==> src/rtl/ac_upsp_bridge.sv <==
// Access-controller bridge: source reads -> upsampler input stream, upsampler output -> FIFO -> destination.
// Optional output checksum on frame_sum is built when AC_FRAME_SUM_EN is defined.
module ac_upsp_bridge #(
  parameter int unsigned DW         = 24,
  parameter int unsigned SRC_W      = 960,
  parameter int unsigned SRC_H      = 540,
  parameter int unsigned SCALE      = 4,
  parameter int unsigned FIFO_DEPTH = 16
) (
  input  logic          clk,
  input  logic          rst,
  input  logic          start,
  output logic          done,
  output logic          busy,
  output logic          src_ren,
  output logic [31:0]   src_raddr,
  input  logic [DW-1:0] src_rdata,
  input  logic          upsp_ac_rready,
  output logic [DW-1:0] ac_upsp_rdata,
  output logic          ac_upsp_rvalid,
  input  logic [DW-1:0] upsp_ac_wdata,
  input  logic          upsp_ac_wvalid,
  output logic          ac_upsp_wready,
  output logic [DW-1:0] dst_wdata,
  output logic          dst_wvalid,
  input  logic          dst_wready,
  output logic [31:0]   frame_sum
);

  localparam int unsigned NPIX = SRC_W * SRC_H;
  localparam int unsigned NOUT = NPIX * SCALE * SCALE;
  localparam int unsigned AW   = $clog2(FIFO_DEPTH);

  typedef enum logic [1:0] {S_IDLE, S_FEED, S_DRAIN, S_DONE} state_t;

  state_t        state, state_nxt;
  logic [31:0]   issue_cnt, in_cnt, out_cnt;
  logic          rd_pend;
  logic [DW-1:0] skid0, skid1;
  logic [1:0]    skid_occ;
  logic [1:0]    skid_slot;
  logic [DW-1:0] mem [FIFO_DEPTH];
  logic [AW:0]   wp, rp;
  logic          fifo_full, fifo_empty;
  logic          start_frame, in_xfer, push, pop, src_ren_c;

  assign start_frame = (state == S_IDLE) && start;
  assign fifo_empty  = (wp == rp);
  assign fifo_full   = (wp[AW] != rp[AW]) && (wp[AW-1:0] == rp[AW-1:0]);

  assign ac_upsp_rvalid = (skid_occ != 2'd0);
  assign ac_upsp_rdata  = skid0;
  assign in_xfer        = ac_upsp_rvalid && upsp_ac_rready;

  // The entry leaving this cycle frees a slot, which keeps the read path at one pixel per cycle.
  assign src_ren_c = (state == S_FEED) && (issue_cnt < 32'(NPIX)) &&
                     ((3'(skid_occ) + 3'(rd_pend)) < (3'd2 + 3'(in_xfer)));
  assign src_ren   = src_ren_c;
  assign src_raddr = issue_cnt;
  assign skid_slot = skid_occ - 2'(in_xfer);

  assign ac_upsp_wready = !fifo_full && ((state == S_FEED) || (state == S_DRAIN));
  assign push           = upsp_ac_wvalid && ac_upsp_wready;
  assign dst_wvalid     = !fifo_empty;
  assign dst_wdata      = fifo_empty ? '0 : mem[rp[AW-1:0]];
  assign pop            = dst_wvalid && dst_wready;

  assign busy = (state != S_IDLE);
  assign done = (state == S_DONE);

  // State register
  always_ff @(posedge clk) begin
    if (rst) state <= S_IDLE;
    else     state <= state_nxt;
  end

  // Frame sequencing
  always_comb begin
    state_nxt = state;
    case (state)
      S_IDLE:  if (start) state_nxt = S_FEED;
      S_FEED:  if (in_xfer && (in_cnt == 32'(NPIX - 1))) state_nxt = S_DRAIN;
      S_DRAIN: if ((out_cnt == 32'(NOUT)) || (pop && (out_cnt == 32'(NOUT - 1))))
                 state_nxt = S_DONE;
      S_DONE:  state_nxt = S_IDLE;
      default: state_nxt = S_IDLE;
    endcase
  end

  // Counters, skid buffer and FIFO pointers; a new frame starts from a clean slate
  always_ff @(posedge clk) begin
    if (rst || start_frame) begin
      issue_cnt <= '0;
      in_cnt    <= '0;
      out_cnt   <= '0;
      rd_pend   <= 1'b0;
      skid_occ  <= '0;
      skid0     <= '0;
      skid1     <= '0;
      wp        <= '0;
      rp        <= '0;
    end else begin
      rd_pend  <= src_ren_c;
      skid_occ <= skid_occ + 2'(rd_pend) - 2'(in_xfer);
      if (src_ren_c) issue_cnt <= issue_cnt + 32'd1;
      if (in_xfer) begin
        in_cnt <= in_cnt + 32'd1;
        skid0  <= skid1;
      end
      // Returning read data lands behind whatever is still queued
      if (rd_pend) begin
        if (skid_slot == 2'd0) skid0 <= src_rdata;
        else                   skid1 <= src_rdata;
      end
      if (push) wp <= wp + (AW+1)'(1);
      if (pop) begin
        rp      <= rp + (AW+1)'(1);
        out_cnt <= out_cnt + 32'd1;
      end
    end
  end

  // FIFO storage
  always_ff @(posedge clk) begin
    if (push) mem[wp[AW-1:0]] <= upsp_ac_wdata;
  end

`ifdef AC_FRAME_SUM_EN
  logic [31:0] sum_q;

  // Checksum of every pixel leaving the block, held until the next start
  always_ff @(posedge clk) begin
    if (rst || start_frame) sum_q <= '0;
    else if (pop)           sum_q <= sum_q + 32'(dst_wdata);
  end

  assign frame_sum = sum_q;
`else
  assign frame_sum = '0;
`endif

endmodule
==> config.mk <==
export PLATFORM = ihp-sg13g2
export DESIGN_NAME = ac_upsp_bridge
export DESIGN_NICKNAME = d
export VERILOG_FILES = /design/src/rtl/ac_upsp_bridge.sv
export SDC_FILE = /design/constraint.sdc
export NUM_CORES = 1
export LEC_CHECK = 0
export ABC_AREA = 1
export BUFFER_PORTS_ARGS = -buffer_cell sg13g2_buf_2
export CAP_MARGIN = 15
export CORE_MARGIN = 24
export CORE_UTILIZATION = 55
export CTS_CLUSTER_SIZE = 4
export DETAILED_ROUTE_END_ITERATION = 7
export PLACE_DENSITY = 0.76
export SLEW_MARGIN = 20
export SYNTH_ARGS = -nofsm -noshare
export SYNTH_HDL_FRONTEND = slang
export SYNTH_SLANG_ARGS = --single-unit
==> constraint.sdc <==
create_clock -name clk -period 5.45 [get_ports clk]
set_clock_uncertainty 0.2 [all_clocks]
set_input_delay 0.8175 -clock clk [delete_from_list [all_inputs] [get_ports clk]]
set_output_delay 0.8175 -clock clk [all_outputs]
set_load 0.005 [all_outputs]
**After elaboration in Yosys (flattened, before gate mapping)**

Memories as Yosys holds them, arrays and structs flattened. A register that Yosys moved wholly into a read port is not among the register bits.
Index checks and enable logic that the tools add are counted.

- Register bits after elaboration: 159
- Memories kept: 1
- Output and inout bits: 118
- Bits in latches: 0
- Bits in writable memories: 384
- Bits in read-only memories: 0
- Input port bits: 54

- Multipliers: 0
- Bitwise logic cells: 1
- Add/sub/neg operators: 10
- Mux-type cells: 12
- Shift operators: 0
- Order comparisons: 2
- Reduce and logical (&&, ||, !) cells: 21
- Div/mod/pow operators: 0
- Eq/ne operators: 12

Memories:

| memory | depth | width | read ports | clocked after memory_dff | wr ports | line | text |
|---|---|---|---|---|---|---|---|
| mem | 16 | 24 | 1 | 1 | 1 | 42 | `logic [DW-1:0] mem [FIFO_DEPTH];` |

Operators by type and width:

| operator | count |
|---|---|
| 32-bit by 1-bit adder with 32-bit output (second input constant) | 3 |
| 24-bit 2-to-1 mux | 4 |
| 32-bit by 23-bit equality test with 1-bit output (second input constant) | 2 |
| 32-bit by 19-bit equality test with 1-bit output (second input constant) | 1 |
| 32-bit by 19-bit < comparator with 1-bit output (second input constant) | 1 |
| 5-bit by 1-bit adder with 5-bit output (second input constant) | 2 |
| 1-bit logical AND | 10 |
| 4-bit 2-to-1 mux | 2 |
| 2-bit one-hot mux with 4 select lines | 1 |
| 2-bit 2-to-1 mux | 3 |
| 5-bit equality test | 1 |
| 2-bit equality test (second input constant) | 2 |
| 4-bit equality test | 1 |
| 2-bit logical NOT | 2 |
| 2-bit by 1-bit inequality test with 1-bit output (second input constant) | 2 |
| 2-bit nonzero test | 2 |
| 2-bit by 1-bit subtractor with 2-bit output | 2 |
| 2-bit by 1-bit adder with 3-bit output | 1 |
| 2-bit by 1-bit adder with 3-bit output (first input constant) | 1 |
| 1-bit logical OR | 3 |
| 3-bit < comparator | 1 |
| 3-bit AND reduction | 1 |
| 2-bit by 1-bit adder with 2-bit output | 1 |
| 2-bit by 1-bit equality test with 1-bit output (second input constant) | 1 |
| 6 further kinds | 8 |

**Depth between registers and ports, before layout**

Gate-level depths: netlist of the first run.

- Depth in word-level cells: 7
- Depth in mapped cells: 23
- Gate-level depth less buffers: 22

**Worst setup path before layout of the first run**

OpenSTA, ideal clock, no wires.

- Path kind: input-to-reg
- Start point: in upsp_ac_rready
- End point: reg in_cnt[31]
- Data required time: 5130 ps
- Cell stages on the path: 16
- Setup time: 120 ps
- Arrival: 2409 ps
- Slack: 2721 ps
- Cells stage by stage: inv_1 -> nor2_2 -> nand3_1 -> buf_4 -> nor3_2 -> nand4_1 -> nor3_2 -> nand4_1 -> buf_4 -> nor3_2 -> nand4_1 -> buf_4 -> nor3_2 -> nand4_1 -> nor3_2 -> nor2_1

- Cells in the longest elaborated chain, start to end: 1

Ends and longest elaborated chain:

| item | line | text |
|---|---|---|
| start, declared | 18 | `input logic upsp_ac_rready,` |
| 1-bit logical AND | 53 | `assign in_xfer = ac_upsp_rvalid && upsp_ac_rready;` |
| end signal, assigned | 107 | `in_cnt <= in_cnt + 32'd1;` |
| end, declared | 37 | `logic [31:0] issue_cnt, in_cnt, out_cnt;` |

No other way between the ends.
A chain may end at the register's enable or synchronous reset.

==> flow_summary_export.csv, run 1 <==
group,metric,value,unit
routing,wirelength,102300,µm
clocking,htreeDepth,5,
logic_synthesis,synthDominantCellAreaShare,57.92,%
final_layout,layout_common_cells,"nand2_1 (641), dfrbpq_1 (547), tiehi (547)",
routing,ant_nets,0,
power_and_ir_drop,seq_power_share,43.6,%
critical_path,required,4430,ps
routing,wl_metal2,54290,µm
logic_synthesis,synth_area_per_cell,16.10,µm²
global_route,grt_max_degree,17,
critical_path,crit_arrival,2620,ps
critical_path,critical_path.endpoint,"dst_wdata[13]",
logic_synthesis,synthesis.area,46260,µm²
sta,fmax,274.7,MHz
critical_path,r2r_cells,13,
critical_path,critPathLaunchType,"flip-flop",
final_layout,nets,3866,
placed_design,gp_congestion,0.5348,
routing,routed-wl-metal3,43490,µm
global_route,gr-total-overflow,0,
die,die_w,338.0,µm
clocking,cts_sinks,547,
power_and_ir_drop,switching_share,15.82,%
clocking,post_cts_resized,0,
global_route,grt_antenna_before_repair,0,
status,status,"complete, but fails checks",
critical_path,critPathMaxFanout,8,
final_layout,drive_gt1_share,9.136,%
logic_synthesis,syn_inst,2874,
sta,drv_slew,0,
status,failed_checks,"max-fanout violations",
sta,finalSetupViolations,0,
die,initial_utilization,55.54,%
clocking,cts_tree,"done",
clocking,hold_buffers,0,
die,rows,76,
placed_design,post-dp-hpwl,73220,µm
routing,metal4_length,4444,µm
routing,first_iter_violations,1568,
power_and_ir_drop,clock_power_share,53.7,%
logic_synthesis,synthFlopType,"dfrbpq_1",
die,die_area,114300,µm²
final_layout,mostFrequentLayoutCell,"nand2_1",
global_route,grt_pass1_wl,158600,µm
power_and_ir_drop,comb_power_share,2.7,%
logic_synthesis,synth-seq-cells,547,
routing,vias,22990,
sta,fin_crit_sh,66.78,%
sta,period_needed,3640,ps
final_layout,area_growth,31.32,%
global_route,grt_pass1_vias,22830,
die,coreArea,83290,µm²
clocking,postCtsSetupBuffers,0,
placed_design,port_buffers,139,
routing,wl_per_cell,26.79,µm
final_layout,finalCoreUtilization,72.94,%
critical_path,path_class,"flip-flop to primary output",
logic_synthesis,ys_warn_count,1,
sta,max_slew_margin,83.65,%
logic_synthesis,yosysTopAreaCell,"dfrbpq_1",
clocking,clk_pin_slew,20,ps
final_layout,antenna_cells,0,
power_and_ir_drop,vdd_drop_max,0.009498,V
clocking,cts_max_path_buffers,4,
logic_synthesis,synth_seq_area_share,57.92,%
clocking,clk_latency,410,ps
power_and_ir_drop,powerDensity,213.1,nW/µm²
global_route,grt_use_total,11.64,%
critical_path,reg2reg_to,"in_cnt[31]$_SDFFE_PP0P_",
flow_run,drv_cap,0,
logic_synthesis,synth_cell_types,29,
power_and_ir_drop,p_leak,1879,nW
clocking,cts_buffers,186,
die,io_pins,172,
power_and_ir_drop,p_switching,2.048,mW
routing,routed_via_density,6.019,
die,taps,0,
sta,finalHoldViolCount,0,
critical_path,reg2reg_slack,2660,ps
critical_path,worstReg2RegStart,"in_cnt[0]$_SDFFE_PP0P_",
sta,finalSetupTns,0,ps
die,die_y,338.0,µm
clocking,cts-root-buf,"buf_16",
routing,drc,0,
routing,top_layer,"Metal5",
sta,drv_fanout,1,
hold_path,min_path_type,"flip-flop to flip-flop",
routing,dr.pass1.iters,5,
sta,rsz0062_at_grt,"no",
critical_path,cp-end-kind,"primary output",
logic_synthesis,synthTopCellsByArea,"dfrbpq_1 (58%), nand2_1 (10%), o21ai_1 (7.9%)",
sta,worst_slew_pin_slew,410.0,ps
power_and_ir_drop,internal_power,10.90,mW
## metal layers
metal   GRT usage, %  vias to the layer above
Metal2         29.47                    10700
Metal4        0.2056                       15
Metal1             -                    11480
Metal5             0                        -
Metal3         18.03                      794
## cell usage after synthesis, types with 8 or more instances
cell and number:
nor3_1 162, a21oi_1 286, nor2_1 152, nand2_1 641
a221oi_1 118, nand3_1 16, dfrbpq_1 547, nor4_1 18
buf_4 8, nand4_1 23, inv_1 166, buf_1 270
o21ai_1 403, nor2b_1 23
## kinds of logic (layout without fill, tap and decap cells)
logic type	after synthesis	in the layout	share of synthesized area, %
AO/OA/AOI/OAI	809	809	17.26
buffers and inverters	444	813	6.440
XOR/XNOR	5	5	0.1569
other	2	579	0.03138
flip-flops	547	547	57.92
AND/OR/NAND/NOR	1067	1067	18.18
## worst max-delay path: stages, from the launching register on
cell      delay, ps
dfrbpq_1        230
buf_1           200
buf_1           210
buf_1           190
buf_1           190
buf_1           190
buf_1           190
buf_1           200
a21oi_1         120
a221oi_1        200
nor3_1          100
nor3_1          120
buf_2           110
## power groups by stage
stage | sequential, mW | clock [mW] | combinational, mW
floorplan | 5.66 | 0 | 0.229
global placement | 5.68 | 0 | 0.315
detailed placement | 5.68 | 0 | 0.323
CTS | 5.64 | 6.97 | 0.330
global route | 5.65 | 7.16 | 0.385
finish | 5.64 | 6.96 | 0.344
## flip-flops by register name (all words and copies together) (netlist names), named ones only
name	count
skid1	24
mem	384
rd_pend	1
ac_upsp_rdata	24
rp	5
out_cnt	32
wp	5
in_cnt	32
state	2
src_raddr	32
skid_occ	2
## layout make-up
| class | count | area (µm²) |
|---|---|---|
| sequential | 547 | 26800 |
| fill | 3517 | 22540 |
| multi-input combinational | 1881 | 16470 |
| clock buffer | 195 | 8845 |
| tie | 579 | 4202 |
| timing repair buffer | 451 | 3525 |
| inverter | 166 | 903.6 |
| clock inverter | 1 | 5.443 |
## stage by stage
| stage | setup slack (ps) | cells | hold slack, ps | power [mW] | instance area, µm² |
|---|---|---|---|---|---|
| final | 1810 | 3820 | 85.53 | 12.95 | 60750 |
| after global routing | 1599 | 3820 | 98.18 | 13.20 | 60750 |
| after CTS | 1798 | 3820 | 87.80 | 12.94 | 60750 |
| after detailed placement | 2119 | 3624 | 80.75 | 6.001 | 51900 |
| after global placement | 2293 | 3624 | 77.08 | 5.990 | 51900 |
| after floorplan | 2721 | 3451 | 62.46 | 5.892 | 50450 |
## worst min-delay path by stage
stage	endpoint	slack (ps)	startpoint	depth (start not counted)
floorplan	out_cnt[31]$_SDFFE_PP0P_	60	out_cnt[31]$_SDFFE_PP0P_	1
global placement	mem[10][12]$_DFFE_PP_	80	mem[10][12]$_DFFE_PP_	2
CTS	mem[6][11]$_DFFE_PP_	90	mem[6][11]$_DFFE_PP_	2
global route	mem[3][11]$_DFFE_PP_	100	mem[3][11]$_DFFE_PP_	2
finish	mem[1][14]$_DFFE_PP_	90	mem[1][14]$_DFFE_PP_	2
detailed placement	mem[6][11]$_DFFE_PP_	80	mem[6][11]$_DFFE_PP_	2
No activity file was read; power rests on OpenSTA's default activity.
==> run 2, diff against run 1 <==
==> constraint.sdc (replaced) <==
create_clock -name clk -period 3.6 [get_ports clk]
set_clock_uncertainty 0.2 [all_clocks]
set_input_delay 0.54 -clock clk [delete_from_list [all_inputs] [get_ports clk]]
set_output_delay 0.54 -clock clk [all_outputs]
set_load 0.005 [all_outputs]
==> flow_summary_export.csv, run 2 (synthesis results as in run 1) <==
group,metric,value,unit
sta,period_needed,3134,ps
die,taps,0,
power_and_ir_drop,switching_share,15.74,%
power_and_ir_drop,comb_power_share,2.7,%
sta,max_slew_margin,75.00,%
die,die_area,114300,µm²
routing,vias,23110,
global_route,grt_pass1_wl,159100,µm
global_route,grt_pass1_vias,23020,
die,die_w,338.0,µm
routing,routed_via_density,6.034,
clocking,clk_pin_slew,20,ps
placed_design,placed_cell_area,51990,µm²
hold_path,min_from,"mem[0][6]$_DFFE_PP_",
critical_path,r2r_cells,14,
die,initial_utilization,55.54,%
final_layout,layout_common_cells,"nand2_1 (641), dfrbpq_1 (547), tiehi (547)",
power_and_ir_drop,powerDensity,321.8,nW/µm²
critical_path,required,2860,ps
status,status,"complete, but fails checks",
critical_path,slowest_stage,"buf_1",
final_layout,fin_cells,3829,
clocking,htreeDepth,5,
power_and_ir_drop,seq_power_share,43.6,%
power_and_ir_drop,p_switching,3.082,mW
critical_path,cp_top_family,"buffers and inverters",
die,die_y,338.0,µm
clocking,postCtsSetupBuffers,0,
hold_path,min_to,"mem[0][6]$_DFFE_PP_",
clocking,cts_sinks,547,
sta,drv_fanout,1,
global_route,gr-total-overflow,0,
placed_design,dp_cells,3633,
global_route,grt_antenna_before_repair,0,
placed_design,gp_congestion,0.5341,
global_route,grt_use_total,11.70,%
routing,ant_nets,0,
sta,fin_hold_ws,85.90,ps
critical_path,cp_common_cell,"buf_1",
routing,drc,0,
global_route,grt_max_degree,17,
final_layout,stdcell_area,60840,µm²
critical_path,cpPeakStageDelay,230,ps
critical_path,cp-end-kind,"primary output",
critical_path,worstReg2RegStart,"state[0]$_SDFFE_PP0P_",
final_layout,drive_gt1_share,9.271,%
power_and_ir_drop,total_power,19.58,mW
critical_path,crit_chain,"buf_1 -> buf_1 -> buf_1 -> buf_1 -> buf_1 -> buf_1 -> a21oi_1 -> a221oi_1 -> nor3_1 -> nor3_1 -> buf_2",
sta,fin_crit_sh,87.06,%
status,failed_checks,"max-fanout violations",
sta,finalSetupTns,0,ps
sta,drv_slew,0,
sta,worst_slew_pin_slew,626.8,ps
routing,wirelength,102700,µm
die,coreArea,83290,µm²
critical_path,critPathLaunchType,"flip-flop",
final_layout,nets,3875,
power_and_ir_drop,internal_power,16.50,mW
power_and_ir_drop,clock_power_share,53.7,%
clocking,cts_max_path_buffers,4,
routing,first_iter_violations,1357,
critical_path,critPathMaxFanout,8,
clocking,cts-root-buf,"buf_16",
final_layout,fillers,3390,
clocking,cts_buffers,186,
flow_run,drv_cap,0,
final_layout,antenna_cells,0,
routing,dr.pass1.iters,5,
die,io_pins,172,
critical_path,crit_arrival,2390,ps
final_layout,largest_reg_flops,384,
sta,rsz0062_at_grt,"no",
hold_path,min_path_type,"flip-flop to flip-flop",
critical_path,path_class,"flip-flop to primary output",
critical_path,crit_buf_inv,7,
power_and_ir_drop,p_leak,1893,nW
final_layout,area_growth,31.51,%
hold_path,holdPathStages,2,
sta,finalHoldViolCount,0,
clocking,hold_buffers,0,
routing,wl_per_cell,26.83,µm
placed_design,port_buffers,139,
sta,finalSetupViolations,0,
clocking,clk_latency,400,ps
placed_design,post-dp-hpwl,72930,µm
power_and_ir_drop,vdd_drop_max,0.01099,V
clocking,post_cts_resized,0,
critical_path,reg2reg_slack,840,ps
critical_path,reg2reg_to,"mem[15][8]$_DFFE_PP_",
final_layout,mostFrequentLayoutCell,"nand2_1",
clocking,cts_tree,"done",
die,rows,76,
sta,fmax,319.1,MHz
## run 2: cell count changes in the layout (fill, tap and decap cells not counted), sizes merged
cell  change
buf       +9
## run 2: metal layers
metal,GRT usage [%],vias to the layer above,wire length (µm)
Metal1,-,11500,-
Metal2,29.24,10720,53060
Metal3,18.16,888,43870
Metal4,0.5382,4,5761
Metal5,0,-,44
## run 2: cell type report
cell class                      instances  area (µm²)  share of cell area, %
Clock buffer                          195        8845                  14.54
Multi-Input combinational cell       1881       16470                  27.07
Sequential cell                       547       26800                  44.05
Inverter                              166       903.6                  1.485
Tie cell                              579        4202                  6.907
Clock inverter                          1       5.443               0.008947
Timing Repair Buffer                  460        3612                  5.938
## run 2: how the worst max path moves through the flow
| stage | slack, ps | cells after the start | start | to |
|---|---|---|---|---|
| after floorplan | 1150 | 16 | upsp_ac_rready | in_cnt[31]$_SDFFE_PP0P_ |
| after global routing | 220 | 11 | flip-flop | dst_wdata[12] |
| final | 470 | 11 | flip-flop | dst_wdata[12] |
| after global placement | 660 | 14 | upsp_ac_rready | in_cnt[31]$_SDFFE_PP0P_ |
| after detailed placement | 520 | 14 | upsp_ac_rready | in_cnt[31]$_SDFFE_PP0P_ |
| after CTS | 460 | 11 | flip-flop | dst_wdata[12] |
## run 2: tightest hold or removal path, cell delays in order, from the launching register on
cell      delay (ps)
dfrbpq_1         170
nand2_1           40
o21ai_1           40
## run 2: power by group through the flow
stage          logic (mW)  clock network, mW  registers (mW)
2_1_floorplan       0.347                  0            8.57
4_1_cts             0.505               10.5            8.55
6_report            0.527               10.5            8.55
5_1_grt             0.590               10.8            8.56
3_3_place_gp        0.479                  0            8.59
3_5_place_dp        0.495                  0            8.60
## run 2: stage by stage
stage          util [%]  setup WS, ps
2_1_floorplan         -          1148
3_3_place_gp      62.42         657.7
3_5_place_dp      62.42         523.4
4_1_cts           73.04         460.1
5_1_grt           73.04         222.1
6_report          73.04         466.0
==> run 3, diff against run 2 <==
--- a/config.mk
+++ b/config.mk
@@ -5,14 +5,12 @@
 export SDC_FILE = /design/constraint.sdc
 export NUM_CORES = 1
 export LEC_CHECK = 0
-export ABC_AREA = 1
 export BUFFER_PORTS_ARGS = -buffer_cell sg13g2_buf_2
 export CAP_MARGIN = 15
 export CORE_MARGIN = 24
-export CORE_UTILIZATION = 55
+export CORE_UTILIZATION = 30
 export CTS_CLUSTER_SIZE = 4
 export DETAILED_ROUTE_END_ITERATION = 7
-export PLACE_DENSITY = 0.76
 export SLEW_MARGIN = 20
 export SYNTH_ARGS = -nofsm -noshare
 export SYNTH_HDL_FRONTEND = slang
==> flow_summary_export.csv, run 3 <==
group,metric,value,unit
power_and_ir_drop,vdd_drop_max,0.006300,V
logic_synthesis,synth_comb_area_leader,"multiplexers",
logic_synthesis,synthSimpleGateAreaFrac,9.513,%
critical_path,reg2reg_slack,1090,ps
power_and_ir_drop,p_leak,6769,nW
critical_path,critPathLaunchType,"flip-flop",
hold_path,min_path_type,"flip-flop to flip-flop",
global_route,grt_pass1_wl,137100,µm
routing,wirelength,90890,µm
die,coreArea,162300,µm²
clocking,hold_buffers,0,
sta,fmax,348.0,MHz
sta,fin_crit_sh,79.82,%
critical_path,crit_buf_inv,3,
placed_design,port_buffers,139,
status,status,"complete, but fails checks",
sta,worst_slew_pin_slew,802.0,ps
sta,period_needed,2873,ps
routing,wl_per_cell,31.07,µm
critical_path,r2r_cells,7,
sta,drv_fanout,1,
die,rows,106,
critical_path,critPathMaxFanout,8,
clocking,cts_sinks,547,
die,die_w,453.5,µm
logic_synthesis,syn_inst,2078,
clocking,clk_pin_slew,20,ps
hold_path,min_to,"src_raddr[27]$_SDFFE_PP0P_",
routing,wl_metal2,48740,µm
global_route,gr-total-overflow,0,
logic_synthesis,synth_compound_area_share,2.266,%
global_route,grt_max_degree,17,
clocking,clk_latency,410,ps
logic_synthesis,yosysTopAreaCell,"dfrbpq_1",
critical_path,required,2860,ps
routing,first_iter_violations,592,
placed_design,post-dp-hpwl,65560,µm
logic_synthesis,ys_warn_count,1,
logic_synthesis,synthTopCellsByArea,"dfrbpq_1 (54%), mux2_1 (15%), mux4_1 (9.3%)",
critical_path,cp-end-kind,"primary output",
routing,dr.pass1.iters,4,
final_layout,area_growth,24.92,%
critical_path,crit_arrival,2130,ps
clocking,htreeDepth,5,
critical_path,cp_top_family,"buffers and inverters",
global_route,grt_antenna_before_repair,0,
logic_synthesis,synth_cell_types,41,
logic_synthesis,synth_seq_area_share,54.33,%
die,taps,0,
final_layout,finalCoreUtilization,37.96,%
logic_synthesis,synth_area_per_cell,23.74,µm²
routing,drc,0,
final_layout,antenna_cells,0,
final_layout,nets,2971,
hold_path,min_from,"src_raddr[27]$_SDFFE_PP0P_",
clocking,postCtsSetupBuffers,0,
logic_synthesis,muxShareOfSynthArea,24.76,%
logic_synthesis,synth-xor-area-share,1.265,%
sta,rsz0062_at_grt,"no",
die,die_y,453.5,µm
final_layout,layout_common_cells,"dfrbpq_1 (547), tiehi (547), mux2_1 (421)",
sta,drv_slew,0,
flow_run,drv_cap,0,
clocking,cts-root-buf,"buf_16",
final_layout,stdcell_area,61620,µm²
global_route,grt_use_total,5.739,%
critical_path,slowest_stage,"buf_1",
routing,routed_via_density,5.702,
clocking,cts_tree,"done",
final_layout,fillers,9616,
placed_design,placed_cell_area,52760,µm²
clocking,cts_buffers,186,
routing,top_layer,"Metal4",
clocking,cts_max_path_buffers,4,
routing,metal4_length,849,µm
critical_path,crit_chain,"buf_1 -> buf_1 -> mux4_1 -> mux4_1 -> nor2b_1 -> buf_2",
placed_design,gp_congestion,0.4760,
logic_synthesis,synthDominantCellAreaShare,54.33,%
hold_path,holdPathStages,1,
clocking,post_cts_resized,0,
power_and_ir_drop,powerDensity,316.4,nW/µm²
die,initial_utilization,30.39,%
sta,finalSetupTns,0,ps
sta,max_slew_margin,68.02,%
final_layout,largest_reg_flops,384,
sta,finalSetupViolations,0,
critical_path,cpPeakStageDelay,390,ps
routing,ant_nets,0,
die,io_pins,172,
logic_synthesis,synth_most_common_cell,"dfrbpq_1",
global_route,grt_pass1_vias,18110,
logic_synthesis,ys_top_cells_by_count,"dfrbpq_1 (547), mux2_1 (421), buf_1 (149)",
logic_synthesis,synthFlopType,"dfrbpq_1",
logic_synthesis,synthesis.area,49320,µm²
critical_path,worstReg2RegStart,"state[1]$_SDFFE_PP0P_",
sta,finalHoldViolCount,0,
placed_design,place_ws,968.4,ps
critical_path,reg2reg_to,"mem[14][0]$_DFFE_PP_",
sta,setup_ws,726.6,ps
status,failed_checks,"max-fanout violations",
die,die_area,205600,µm²
critical_path,path_class,"flip-flop to primary output",
logic_synthesis,synth-seq-cells,547,
power_and_ir_drop,total_power,19.50,mW
routing,routed-wl-metal3,41300,µm
routing,vias,16680,
final_layout,drive_gt1_share,12.82,%
run 3: metrics by stage:
| step | hold slack, ps | std cells |
|---|---|---|
| after floorplan | 70.98 | 2655 |
| after global placement | 77.17 | 2729 |
| after detailed placement | 77.81 | 2729 |
| after CTS | 44.50 | 2925 |
| after global routing | 2.990 | 2925 |
| final | 82.13 | 2925 |
run 3: layer usage:
layer,global-route usage [%],up-vias
Metal2,13.62,7547
Metal4,0.03253,0
Metal3,9.658,136
Metal1,-,8995
Metal5,0,-
run 3: how the worst max path moves through the flow:
stage,from,endpoint,slack (ps),cells after the start
after floorplan,flip-flop,dst_wdata[10],1710,5
after global placement,upsp_ac_wvalid,mem[4][18]$_DFFE_PP_,970,6
after detailed placement,upsp_ac_rready,src_raddr[16]$_SDFFE_PP0P_,970,8
after CTS,flip-flop,dst_wdata[18],650,6
after global routing,wp[0]$_SDFFE_PP0P_,dst_wdata[3],490,7
final,flip-flop,dst_wdata[15],730,6
run 3: where the power goes:
| part | internal, mW | switching (mW) |
|---|---|---|
| Clock | 7.85 | 2.70 |
| Combinational | 0.262 | 0.246 |
| Sequential | 8.40 | 0.0422 |
| Total | 16.5 | 2.99 |
run 3: final cells by class:
class	count	area, µm²	share of cell area (%)
Multi-Input combinational cell	1201	18640	30.26
Inverter	42	230.4	0.3740
Timing Repair Buffer	360	2890	4.691
Clock buffer	195	8845	14.36
Sequential cell	547	26800	43.49
Tie cell	579	4202	6.820
Clock inverter	1	5.443	0.008834
run 3: cells by family after synthesis:
| kind of cell | Yosys count |
|---|---|
| and+or+nand+nor | 511 |
| other | 2 |
| buffers and inverters | 328 |
| AOI/OAI and AO/OA | 106 |
| xor gates and xnor gates | 43 |
| muxes | 541 |
| DFF | 547 |
